## src/rtl/speech_phoneme_sequencer_pkg.sv

```systemverilog
// Shared types and constants for the phoneme sequencer: FSM states, word/phoneme widths,
// and the byte selector used to unpack two phonemes per queued word.
package speech_pkg;

    localparam int unsigned WORD_W    = 16;
    localparam int unsigned PHONEME_W = 8;

    localparam logic [PHONEME_W-1:0] PHONEME_SILENCE = 8'h00;

    typedef enum logic [2:0] {
        IDLE,
        SELECT,
        START,
        PLAY,
        ADVANCE
    } seq_state_t;

    // Byte 0 is spoken first, byte 1 second.
    function automatic logic [PHONEME_W-1:0] pick_phoneme(input logic [WORD_W-1:0] word,
                                                          input logic              sel);
        return sel ? word[15:8] : word[7:0];
    endfunction

endpackage

```

## src/rtl/speech_phoneme_sequencer_if.sv

```systemverilog
// CPU write/status bus and speech-generator handshake of the phoneme sequencer.
// slave is the sequencer's view, master is the CPU/generator side.
interface speech_phoneme_sequencer_if #(
    parameter int unsigned DEPTH = 16
);
    localparam int unsigned LVL_W = $clog2(DEPTH) + 1;

    logic                             wr_en;
    logic [speech_pkg::WORD_W-1:0]    wr_data;
    logic                             flush;
    logic                             phoneme_speech_busy;
    logic [speech_pkg::PHONEME_W-1:0] phoneme_sel;
    logic                             start_phoneme_output;
    logic                             fifo_empty;
    logic                             fifo_full;
    logic [LVL_W-1:0]                 level;
    logic                             playing;
    logic                             done_pulse;
    logic                             overflow;
    logic                             timeout_err;

    modport master (
        output wr_en, wr_data, flush, phoneme_speech_busy,
        input  phoneme_sel, start_phoneme_output, fifo_empty, fifo_full,
               level, playing, done_pulse, overflow, timeout_err
    );

    modport slave (
        input  wr_en, wr_data, flush, phoneme_speech_busy,
        output phoneme_sel, start_phoneme_output, fifo_empty, fifo_full,
               level, playing, done_pulse, overflow, timeout_err
    );

endinterface

```

## src/rtl/speech_phoneme_sequencer_fifo.sv

```systemverilog
// First-word fall-through synchronous FIFO with synchronous clear and occupancy count.
module speech_fifo #(
    parameter int unsigned WIDTH = 16,
    parameter int unsigned DEPTH = 16
) (
    input  logic                   clk,
    input  logic                   rst,
    input  logic                   clear,
    input  logic                   push,
    input  logic                   pop,
    input  logic [WIDTH-1:0]       din,
    output logic [WIDTH-1:0]       dout,
    output logic                   empty,
    output logic                   full,
    output logic [$clog2(DEPTH):0] level
);
    localparam int unsigned AW = $clog2(DEPTH);

    logic [WIDTH-1:0] mem [DEPTH];
    logic [AW-1:0]    wr_ptr;
    logic [AW-1:0]    rd_ptr;
    logic [AW:0]      count;
    logic             do_push;
    logic             do_pop;

    assign full    = (count == (AW+1)'(DEPTH));
    assign empty   = (count == '0);
    assign do_push = push && !full && !clear;
    assign do_pop  = pop && !empty && !clear;

    // Pointers wrap naturally because DEPTH is a power of two.
    always_ff @(posedge clk or posedge rst) begin
        if (rst) begin
            wr_ptr <= '0;
            rd_ptr <= '0;
            count  <= '0;
        end else if (clear) begin
            wr_ptr <= '0;
            rd_ptr <= '0;
            count  <= '0;
        end else begin
            if (do_push) wr_ptr <= wr_ptr + AW'(1);
            if (do_pop)  rd_ptr <= rd_ptr + AW'(1);
            count <= count + (AW+1)'(do_push) - (AW+1)'(do_pop);
        end
    end

    always_ff @(posedge clk) begin
        if (do_push) mem[wr_ptr] <= din;
    end

    assign dout  = mem[rd_ptr];
    assign level = count;

endmodule

```

## src/rtl/speech_phoneme_sequencer.sv

```systemverilog
// Plays queued phoneme words back-to-back on the speech generator, two codes per word,
// skipping silence codes and reporting queue status, overflow and start timeouts.
module speech_phoneme_sequencer
    import speech_pkg::*;
#(
    parameter int unsigned DEPTH         = 16,
    parameter int unsigned START_TIMEOUT = 1024
) (
    input  logic                        clk,
    input  logic                        rst,
    speech_phoneme_sequencer_if.slave   bus
);
    localparam int unsigned LVL_W  = $clog2(DEPTH) + 1;
    localparam int unsigned TO_W   = $clog2(START_TIMEOUT + 1);
    localparam logic [TO_W-1:0] TO_LAST = TO_W'(START_TIMEOUT - 1);

    seq_state_t           state_q, state_d;
    logic [WORD_W-1:0]    hold_q, hold_d;
    logic                 idx_q, idx_d;
    logic [TO_W-1:0]      wait_q, wait_d;
    logic                 done_q, done_d;
    logic                 ovf_q, ovf_d;
    logic                 to_q, to_d;
    logic                 push;
    logic                 pop;
    logic [WORD_W-1:0]    fifo_dout;
    logic                 fifo_empty;
    logic                 fifo_full;
    logic [LVL_W-1:0]     fifo_level;
    logic [PHONEME_W-1:0] cur_phoneme;

    assign push        = bus.wr_en && !fifo_full && !bus.flush;
    assign cur_phoneme = pick_phoneme(hold_q, idx_q);

    speech_fifo #(
        .WIDTH (WORD_W),
        .DEPTH (DEPTH)
    ) u_fifo (
        .clk   (clk),
        .rst   (rst),
        .clear (bus.flush),
        .push  (push),
        .pop   (pop),
        .din   (bus.wr_data),
        .dout  (fifo_dout),
        .empty (fifo_empty),
        .full  (fifo_full),
        .level (fifo_level)
    );

    // Sequencer next-state; flush overrides everything at the end.
    always_comb begin
        state_d = state_q;
        hold_d  = hold_q;
        idx_d   = idx_q;
        wait_d  = wait_q;
        done_d  = 1'b0;
        ovf_d   = ovf_q;
        to_d    = to_q;
        pop     = 1'b0;

        if (bus.wr_en && fifo_full) ovf_d = 1'b1;

        unique case (state_q)
            IDLE: begin
                if (!fifo_empty) begin
                    pop     = 1'b1;
                    hold_d  = fifo_dout;
                    idx_d   = 1'b0;
                    state_d = SELECT;
                end
            end
            SELECT: begin
                if (cur_phoneme == PHONEME_SILENCE) begin
                    state_d = ADVANCE;
                end else begin
                    wait_d  = '0;
                    state_d = START;
                end
            end
            START: begin
                if (bus.phoneme_speech_busy) begin
                    state_d = PLAY;
                end else if (wait_q == TO_LAST) begin
                    to_d    = 1'b1;
                    state_d = ADVANCE;
                end else begin
                    wait_d = wait_q + TO_W'(1);
                end
            end
            PLAY: begin
                if (!bus.phoneme_speech_busy) state_d = ADVANCE;
            end
            ADVANCE: begin
                if (!idx_q) begin
                    idx_d   = 1'b1;
                    state_d = SELECT;
                end else if (!fifo_empty) begin
                    pop     = 1'b1;
                    hold_d  = fifo_dout;
                    idx_d   = 1'b0;
                    state_d = SELECT;
                end else begin
                    done_d  = 1'b1;
                    state_d = IDLE;
                end
            end
            default: state_d = IDLE;
        endcase

        if (bus.flush) begin
            state_d = IDLE;
            hold_d  = '0;
            idx_d   = 1'b0;
            wait_d  = '0;
            done_d  = 1'b0;
            ovf_d   = 1'b0;
            to_d    = 1'b0;
            pop     = 1'b0;
        end
    end

    always_ff @(posedge clk or posedge rst) begin
        if (rst) begin
            state_q <= IDLE;
            hold_q  <= '0;
            idx_q   <= 1'b0;
            wait_q  <= '0;
            done_q  <= 1'b0;
            ovf_q   <= 1'b0;
            to_q    <= 1'b0;
        end else begin
            state_q <= state_d;
            hold_q  <= hold_d;
            idx_q   <= idx_d;
            wait_q  <= wait_d;
            done_q  <= done_d;
            ovf_q   <= ovf_d;
            to_q    <= to_d;
        end
    end

    assign bus.phoneme_sel          = cur_phoneme;
    assign bus.start_phoneme_output = (state_q == START);
    assign bus.playing              = (state_q != IDLE);
    assign bus.done_pulse           = done_q;
    assign bus.overflow             = ovf_q;
    assign bus.timeout_err          = to_q;
    assign bus.fifo_empty           = fifo_empty;
    assign bus.fifo_full            = fifo_full;
    assign bus.level                = fifo_level;

endmodule

```

## src/flat_wrapper.sv

```systemverilog
// flat-port wrapper written by rule: the top's interface ports become plain ports
module speech_phoneme_sequencer_flat import speech_pkg::*;
#(
    parameter int unsigned DEPTH         = 16,
    parameter int unsigned START_TIMEOUT = 1024
)
  (clk, rst, bus_wr_en, bus_wr_data, bus_flush, bus_phoneme_speech_busy, bus_phoneme_sel, bus_start_phoneme_output, bus_fifo_empty, bus_fifo_full, bus_level, bus_playing, bus_done_pulse, bus_overflow, bus_timeout_err);
  speech_phoneme_sequencer_if #(.DEPTH(DEPTH)) bus_i ();
  input  logic clk;
  input  logic rst;
  input wire logic [$bits(bus_i.wr_en)-1:0] bus_wr_en;
  input wire logic [$bits(bus_i.wr_data)-1:0] bus_wr_data;
  input wire logic [$bits(bus_i.flush)-1:0] bus_flush;
  input wire logic [$bits(bus_i.phoneme_speech_busy)-1:0] bus_phoneme_speech_busy;
  output wire logic [$bits(bus_i.phoneme_sel)-1:0] bus_phoneme_sel;
  output wire logic [$bits(bus_i.start_phoneme_output)-1:0] bus_start_phoneme_output;
  output wire logic [$bits(bus_i.fifo_empty)-1:0] bus_fifo_empty;
  output wire logic [$bits(bus_i.fifo_full)-1:0] bus_fifo_full;
  output wire logic [$bits(bus_i.level)-1:0] bus_level;
  output wire logic [$bits(bus_i.playing)-1:0] bus_playing;
  output wire logic [$bits(bus_i.done_pulse)-1:0] bus_done_pulse;
  output wire logic [$bits(bus_i.overflow)-1:0] bus_overflow;
  output wire logic [$bits(bus_i.timeout_err)-1:0] bus_timeout_err;
  assign bus_i.wr_en = bus_wr_en;
  assign bus_i.wr_data = bus_wr_data;
  assign bus_i.flush = bus_flush;
  assign bus_i.phoneme_speech_busy = bus_phoneme_speech_busy;
  assign bus_phoneme_sel = bus_i.phoneme_sel;
  assign bus_start_phoneme_output = bus_i.start_phoneme_output;
  assign bus_fifo_empty = bus_i.fifo_empty;
  assign bus_fifo_full = bus_i.fifo_full;
  assign bus_level = bus_i.level;
  assign bus_playing = bus_i.playing;
  assign bus_done_pulse = bus_i.done_pulse;
  assign bus_overflow = bus_i.overflow;
  assign bus_timeout_err = bus_i.timeout_err;
  speech_phoneme_sequencer #(.DEPTH(DEPTH), .START_TIMEOUT(START_TIMEOUT)) u_core (.clk(clk), .rst(rst), .bus(bus_i));
endmodule
```

## config.mk

```make
export PLATFORM = ihp-sg13g2
export DESIGN_NAME = speech_phoneme_sequencer_flat
export DESIGN_NICKNAME = d
export VERILOG_FILES = /design/src/rtl/speech_phoneme_sequencer_pkg.sv /design/src/rtl/speech_phoneme_sequencer_if.sv /design/src/rtl/speech_phoneme_sequencer_fifo.sv /design/src/rtl/speech_phoneme_sequencer.sv /design/src/flat_wrapper.sv
export SDC_FILE = /design/constraint.sdc
export NUM_CORES = 1
export LEC_CHECK = 0
export BUFFER_PORTS_ARGS = -buffer_cell sg13g2_buf_1
export CAP_MARGIN = 20
export CORE_ASPECT_RATIO = 1.5
export CORE_MARGIN = 24
export CORE_UTILIZATION = 45
export DETAILED_ROUTE_END_ITERATION = 8
export SLEW_MARGIN = 20
export SYNTH_ARGS = -nofsm -noshare
export SYNTH_HDL_FRONTEND = slang
export SYNTH_SLANG_ARGS = --single-unit
```

## constraint.sdc

```tcl
create_clock -name clk -period 3.1 [get_ports clk]
set_clock_uncertainty 0.1 [all_clocks]
set_input_delay 0.155 -clock clk [delete_from_list [all_inputs] [get_ports clk]]
set_output_delay 0.155 -clock clk [all_outputs]
set_load 0.02 [all_outputs]
```

==> results.md, run 1 <==
* Crit-path most repeated cell: buf_1
* Final setup viols at 0
* Flops & latches, synth at ~300
* Synthesized instance count at roughly 1,000
* Period utilization at 65.7%
* Arrival @ worst endpoint at ~2.1 ns
* Dominant cell by count in the synthesized netlist: dfrbpq_1
* Slew HR at between 70% and 80%
* Worst Hold Launch: bus_wr_data[10]
* Initial DRT Pass Iterations at 4
* WL Metal2 at around 26,000 µm
* Delay of the slowest critical-path stage at 0.38 ns
* Vias in the first global route at about 9,200
* Synth Area per Inst at around 26 µm²
* PortBufs at 40
* Post-DRT Antenna Nets at 0
* Sink Count at between 300 and 400
* Critical Path RT at 3.14 ns
* Core area at between 0.05 and 0.06 mm²
* Reg2reg start: u_core.u_fifo.level[3]$_DFF_PP0_
* Clk Latency, worst-skew pair at 0.27 ns
* Status: finished, final reports clean
* Setup crit start kind: primary input
* Main flop type after synthesis: dfrbpq_1
* Post_cts resized at 0
* Max-fanout violation count at 0
* Total power divided by cell area at ~360 mW/mm²
* Worst-Margin Slew at a little under 0.7 ns
* Placed insts at 1,311
* DRC errors left at 0
* Pleak at around 2 µW
* Grt ovf at 0
* Final Wtd Congestion at about 0.49
* Top cell type's share of synthesized area at about 56%
* Critical path's slowest cell: nor2_2
* Clock transition at path regs at 0.02 ns
* RSZ-0062 raised after global routing: false
* Synth Warn # at 1
* Core Util, Final at around 52%
* Peak supply drop at roughly 6600 µV
* Seq/Total Area, Yosys at around 56%
* Post-CTS Setup Inserts at 0
* Routed vias at roughly 8,500
* Root buffer selected by CTS: buf_16
* Max-cap violations at 0
* Die footprint at between 0.08 and 0.09 mm²
* Cell taking the most area after synthesis: dfrbpq_1
* Initial drt markers at about 360
* Area contributors post-synth: dfrbpq_1 56%, mux2_1 18%, mux4_1 11%
* Initial Util at between 40% and 50%
* CTS tree: built
* I/O Pins at 41
* Synthesized area at approximately 0.027 mm²
* WL Metal4 at approximately 910 µm
* Fraction of layout cells with a size suffix above 1 at under 10%
* Final min period at between 2 and 2.5 ns
* Hpwl dp at 34,000 µm
* Commonest cells post-synth: 303 x dfrbpq_1, 261 x mux2_1, 80 x mux4_1
* Final hold vios at 0
* Critical Path Fanout Max at 7
* Buffer and inverter count on the worst path at 4
* WL per Instance at between 30 and 40 µm
* CTS max path bufs at 3
* Routed Wire Length at 46,400 µm
* Largest net degree at the start of global routing at 9
* First-pass GRT wire length at just over 70,000 µm
* Count of different cell masters after synthesis at 40
* Htree depth at 3
* N_taps at 0
* WHS at ~0.047 ns
* Via density at between 6 and 7
* Ordered cell list for the critical path: dlygate4sd3_1 > buf_1 > inv_1 > a21oi_2 > nand3_1 > nor2_2 > buf_1 > mux2_1
* Number of buffers created by CTS at between 40 and 50
* Critical path endpoint category: register
* Die width at 247 µm
* Wire length on Metal3 at 19,400 µm
* HP Class: in2reg
* GRT Total Usage at 7.19%
* # rows at between 70 and 80
* # diodes at 0
* Chip height at 346 µm
* F_max at roughly 500 MHz
* Crit path max-delay family: buffers and inverters
* Post-route insts no fill at 1,366
* Crit. Startpoint: bus_wr_en
* Area Growth Syn to Fin at 14.2%
* Critical path class: in2reg
* Nets at approximately 1,400
* Final Max Tran Viols at 0
* Initial antenna violation count at 0
* Final setup TNS at 0 ns
## layout by cell type (no fill, tap or decap), drive strengths merged
cell         instances
mux2               269
xor2                 3
mux4                80
or3                  2
nand3b               1
tiehi              256
nor4                 9
a21o                 7
nand2b               9
nand3                7
or2                  5
or4                  2
dfrbpq             303
nor3                15
dlygate4sd3          5
nor2b                8
a221oi               4
nand4                5
nor2                33
and4                 1
o21ai               15
nand2               48
xnor2                5
a21oi               32
buf                206
a22oi                8
and3                 4
inv                 18
and2                 6
## power by group
| group | switching (µW) | total (µW) | internal [µW] |
|---|---|---|---|
| Combinational | 732 | 1470 | 739 |
| Clock | 1160 | 3460 | 2300 |
| Sequential | 196 | 6060 | 5860 |
## final cells by class
class,instances,area [µm²]
clock buffer,49,2220
clock inverter,1,5.44
fill,3031,28100
inverter,17,92.5
multi-input combinational,578,10100
sequential,303,14800
tie,256,1860
timing repair buffer,162,1230
## final timing paths
path | depth (start not counted) | slack [ns] | end
min reg2reg | 2 | 0.18 | u_core.bus.overflow$_DFFE_PP0P_
max in group asynchronous | 4 | 2.35 | u_core.u_fifo.rd_ptr[3]$_DFFE_PP0P_
min in group asynchronous | 3 | 0.22 | u_core.wait_q[5]$_DFFE_PP0P_
max reg2reg | 6 | 1.11 | u_core.u_fifo.mem[15][8]$_DFFE_PP_
min | 2 | 0.05 | u_core.u_fifo.mem[2][10]$_DFFE_PP_
max | 8 | 1.06 | u_core.u_fifo.mem[15][8]$_DFFE_PP_
## state kept, by name (all words and copies together) (netlist names)
signal and flops:
u_core.bus.done_pulse 1, u_core.bus.overflow 1, u_core.bus.timeout_err 1, u_core.hold_q 16, u_core.idx_q 1, u_core.state_q 3, u_core.u_fifo.level 5, u_core.u_fifo.mem 256
u_core.u_fifo.rd_ptr 4, u_core.u_fifo.wr_ptr 4, u_core.wait_q 11
## through the flow
step / instance area, µm² / total power, µW / setup slack, ns
floorplan: 28500 / 7190 / 1.61
global placement: 28100 / 7550 / 1.14
detailed placement: 28100 / 7570 / 1.13
CTS: 30400 / 11000 / 1.11
global route: 30400 / 11300 / 0.955
finish: 30400 / 11000 / 1.06
## worst reg2reg max path, stage delays in order, from the launching register on
cell,delay (ns)
dfrbpq_1,0.25
nor4_2,0.12
a21oi_2,0.17
nand3_1,0.34
nor2_2,0.38
buf_1,0.29
mux2_1,0.22
## per-layer routing
metal	share of wire, %	global-route usage [%]	up-vias
Metal3	42	10.8	88
Metal1	-	-	4446
Metal4	2.0	0.0699	0
Metal5	0	0	-
Metal2	56	18.7	3933
## cells by family (layout without fill, tap and decap cells)
logic type,after synthesis,count (layout),synth area share [%]
compound gates,66,66,2.50
xor+xnor,8,8,0.436
buf+inv,128,229,6.09
flops,303,303,55.8
simple gates,155,155,5.29
mux,349,349,29.9
other cells,1,256,0.0273
## what timing repair did
item,4_1_cts,5_1_grt
hold endpoints to repair,7,0
endpoints found under the setup margin,0,0
hold buffers,5,0
Power figures use the tool's default switching activity.
==> run 2, diff against run 1 <==
- ABC_AREA: unset -> 1
- clock period: 3.1 -> 1.89 ns (I/O delays scaled with it)
==> run 2 against run 1 <==
Net effect:
- die area fell by 1.8%
- synthesized area down 2.1%
- core utilization is 3.5 points higher
- power increased by 74%
- sequential share of layout area shrank 2.0 points
- combinational power rose by 120%
- via count grew 48%
- final cell count up 55%
- count of clock-buffer cells in the layout stayed put
- sequential cell count is the same
- routed wire length grew 20%
- first-iteration DRC count rose by 92%
- critical endpoint is now u_core.u_fifo.mem[1][9]$_DFFE_PP_
==> results.md, run 2 <==
* Root buffer selected by CTS: buf_16 (unchanged)
* Most common cell after layout, fill and taps aside: nand2_1 (was dfrbpq_1)
* Switching Share at 22.5% (was 19.0%)
* Worst Hold Path EP: u_core.u_fifo.mem[15][1]$_DFFE_PP_ (was u_core.u_fifo.mem[2][10]$_DFFE_PP_)
* Initial Util at 45.6% (was 45.5%)
* Fill count at 3,205 (was 3,031)
* Cell taking the most area after synthesis: dfrbpq_1 (unchanged)
* Area Growth Syn to Fin at 21.7% (was 14.2%)
* Worst hold stages at 3 (was 2)
* Worst Hold Launch: bus_wr_data[1] (was bus_wr_data[10])
* Core Util, Final at 55.4% (was 52.0%)
* Worst r2r dst: u_core.u_fifo.mem[1][9]$_DFFE_PP_ (was u_core.u_fifo.mem[15][8]$_DFFE_PP_)
* Initial antenna violation count at 0 (unchanged)
* Area of the multi-input gates at 0.00992 mm² (was 0.0101 mm²)
* Post-route insts no fill at 2,112 (was 1,366)
* Hpwl dp at 42,900 µm (was 34,000 µm)
* Chip height at 343 µm (was 346 µm)
* Critical path endpoint category: register (unchanged)
* Slew HR at 85.6% (was 73.2%)
* Arrival @ worst endpoint at 1.75 ns (was 2.08 ns)
* WL Metal4 at 2230 µm (was 912 µm)
* Max reg flops at 256 (unchanged)
* Seq pwr share at 53.2% (was 55.1%)
* Critical path's slowest cell: buf_1 (was nor2_2)
* Count of different cell masters after synthesis at 30 (was 40)
* Synth Area per Inst at 15.9 µm² (was 26.3 µm²)
* Dominant cell by count in the synthesized netlist: nand2_1 (was dfrbpq_1)
* F_max at roughly 580 MHz
* Commonest cells post-synth: 344 x nand2_1, 303 x dfrbpq_1, 277 x o21ai_1 (was 303 x dfrbpq_1, 261 x mux2_1, 80 x mux4_1)
* Final min period at roughly 1.7 ns
* Core area at 0.0571 mm² (was 0.0584 mm²)
* Via density at 5.91 (was 6.20)
* Sw power at 4290 µW (was 2080 µW)
* Largest regs: u_core.u_fifo.mem (256), u_core.hold_q (16), u_core.wait_q (11) (unchanged)
* I/O Pins at 41 (unchanged)
* Final hold vios at 0 (unchanged)
* Final Max Tran Viols at 0 (unchanged)
* CTS max path bufs at 3 (unchanged)
* Routed Wire Length at 55,800 µm (was 46,400 µm)
* Final setup viols at 0 (unchanged)
* Final Wtd Congestion at 0.453 (was 0.491)
* Number of buffers created by CTS at 47 (unchanged)
* Ordered cell list for the critical path: nor2_2 > nand4_1 > nand3_1 > buf_4 > buf_1 > nor3_2 > nand2_1 > buf_2 > buf_1 > nand2_1 > o21ai_1 (was dlygate4sd3_1 > buf_1 > inv_1 > a21oi_2 > nand3_1 > nor2_2 > buf_1 > mux2_1)
* Most frequent cells in the layout: 342 x nand2_1, 303 x dfrbpq_1, 277 x o21ai_1 (was 303 x dfrbpq_1, 261 x mux2_1, 256 x tiehi)
* Nets at 2,132 (was 1,386)
* Grt ovf at 0 (unchanged)
* Reg area at 0.0148 mm² (unchanged)
* CTS tree: built (unchanged)
* First-pass GRT wire length at 85,400 µm (was 70,400 µm)
* N_taps at 0 (unchanged)
* Die width at 244 µm (was 247 µm)
* Synthesized instance count at 1,640 (was 1,010)
* # diodes at 0 (unchanged)
* Critical Path RT at 1.92 ns (was 3.14 ns)
* Top reg by flops: u_core.u_fifo.mem (unchanged)
* # rows at 77 (was 78)
* Max-cap violations at 0 (unchanged)
* Peak supply drop at 25,500 µV (was 6620 µV)
* Max-fanout violation count at 0 (unchanged)
* Initial drt markers at 692 (was 361)
* Critical Path Fanout Max at 7 (unchanged)
* Seq/Total Area, Yosys at 57.0% (was 55.8%)
* Clk Latency, worst-skew pair at 0.27 ns (about the same)
* Synthesized area at 0.0260 mm² (was 0.0266 mm²)
* Logic pwr share at 17.0% (was 13.4%)
* Pleak at 1.75 µW (was 1.96 µW)
* Top cell type's share of synthesized area at 57.0% (was 55.8%)
* DRC errors left at 0 (unchanged)
* Worst reg-to-reg setup slack at 0.17 ns (was 1.11 ns)
* Vias in the first global route at 12,300 (was 9,217)
* Internal power at 14,800 µW (was 8900 µW)
* RSZ-0062 raised after global routing: false (unchanged)
* Delay of the slowest critical-path stage at 0.23 ns (was 0.38 ns)
* HP Class: in2reg (unchanged)
* Clk pwr share at 29.9% (was 31.5%)
* Wire length on Metal3 at 22,200 µm (was 19,400 µm)
* Area contributors post-synth: dfrbpq_1 57%, o21ai_1 9.7%, nand2_1 9.6% (was dfrbpq_1 56%, mux2_1 18%, mux4_1 11%)
* WHS at 0.0177 ns (was 0.0466 ns)
* WL Metal2 at 31,400 µm (was 26,000 µm)
* Total power divided by cell area at 602 mW/mm² (was 361 mW/mm²)
* Setup crit start kind: register (was primary input)
* Routed vias at 12,500 (was 8,467)
* Placed insts at 2,046 (was 1,311)
* Critical path class: reg2reg (was in2reg)
* Sink Count at 303 (unchanged)
* Reg2reg start: u_core.u_fifo.level[2]$_DFF_PP0_ (was u_core.u_fifo.level[3]$_DFF_PP0_)
* Period utilization at about nine tenths
* Die footprint at 0.0837 mm² (was 0.0852 mm²)
* Largest net degree at the start of global routing at 9 (unchanged)
* Flops & latches, synth at 303 (unchanged)
* Initial DRT Pass Iterations at 4 (unchanged)
* WL per Instance at 26.4 µm (was 33.9 µm)
* Htree depth at 3 (unchanged)
* R2R depth at 11 (was 6)
* Main flop type after synthesis: dfrbpq_1 (unchanged)
* GRT Total Usage at 8.81% (was 7.19%)
* Post-DRT Antenna Nets at 0 (unchanged)
* Final setup TNS at 0 ns (unchanged)
* Synth Warn # at 1 (unchanged)
* Worst-Margin Slew at 0.361 ns (was 0.673 ns)
* Fraction of layout cells with a size suffix above 1 at 6.39% (was 5.49%)
* Highest Signal Layer: Metal4 (unchanged)
* PortBufs at 40 (unchanged)
* Clock transition at path regs at 0.02 ns (about the same)
* Status: finished, final reports clean (unchanged)
-- run 2: cell count changes in the layout (fill, tap and decap cells not counted), moves of 20 or more --
cell	change
buf_2	+30
inv_1	+49
nand2_2	+20
nand2b_1	+132
a21oi_1	+64
o21ai_1	+262
mux2_1	-261
nand2_1	+295
nand3_1	+144
buf_1	+69
mux4_1	-80
-- run 2: cell type report --
cell class | instances | area share (%)
Tie cell | 256 | 5.86
Clock buffer | 49 | 7.02
Multi-Input combinational cell | 1150 | 31.3
Inverter | 68 | 1.19
Sequential cell | 303 | 46.9
Timing Repair Buffer | 285 | 7.75
Clock inverter | 1 | 0.0172
-- run 2: worst max path at each step --
stage                                     start                                 end
6_report       u_core.u_fifo.level[2]$_DFF_PP0_   u_core.u_fifo.mem[1][9]$_DFFE_PP_
3_3_place_gp           u_core.idx_q$_DFFE_PP0P_        u_core.hold_q[5]$_DFFE_PP0P_
4_1_cts        u_core.u_fifo.level[2]$_DFF_PP0_  u_core.u_fifo.mem[15][3]$_DFFE_PP_
3_5_place_dp   u_core.u_fifo.level[2]$_DFF_PP0_  u_core.u_fifo.mem[15][3]$_DFFE_PP_
2_1_floorplan  u_core.u_fifo.level[2]$_DFF_PP0_    u_core.u_fifo.level[3]$_DFF_PP0_
5_1_grt        u_core.u_fifo.level[2]$_DFF_PP0_  u_core.u_fifo.mem[1][14]$_DFFE_PP_
-- run 2: power groups by stage --
stage          clock network (µW)  logic (µW)  registers (µW)
2_1_floorplan                   0        2140           10100
3_3_place_gp                    0        3110           10200
3_5_place_dp                    0        3150           10200
4_1_cts                      5730        3180           10100
5_1_grt                      5950        3600           10200
6_report                     5700        3240           10100
-- run 2: kinds of logic (layout without fill, tap and decap cells) --
group           Yosys count  in the layout  share of synthesized area (%)
other cells               1            256                         0.0279
compound gates          401            401                           14.2
xor+xnor                  3              3                          0.167
buf+inv                 186            403                           4.91
simple gates            746            746                           23.7
flops                   303            303                           57.0
-- run 2: through the flow --
step	total power [µW]	cell area [µm²]	worst slack [ns]
after floorplan	12200	27900	0.416
after CTS	19100	31600	0.0328
after detailed placement	13400	29200	0.0603
after global placement	13300	29200	0.0930
final	19100	31700	0.169
after global routing	19800	31700	0.0306
-- run 2: critical path, delay by kind of cell (launching register included) --
| kind | cells | cell delay [ns] |
|---|---|---|
| buffers and inverters | 4 | 0.60 |
| DFF | 1 | 0.22 |
| and+or+nand+nor | 6 | 0.59 |
| AOI/OAI and AO/OA | 1 | 0.05 |
-- run 2: layer usage --
layer | vias up | global-route usage, %
Metal2 | 5790 | 23.6
Metal1 | 6396 | -
Metal4 | 0 | 0.149
Metal3 | 305 | 12.6
Metal5 | - | 0
-- run 2: repair_timing --
item | in CTS | in global routing
setup buffers | 0 | 4
hold endpoints to repair | 30 | 0
endpoints found under the setup margin | 0 | 92
resized for setup | 0 | 2
hold buffers | 12 | 0
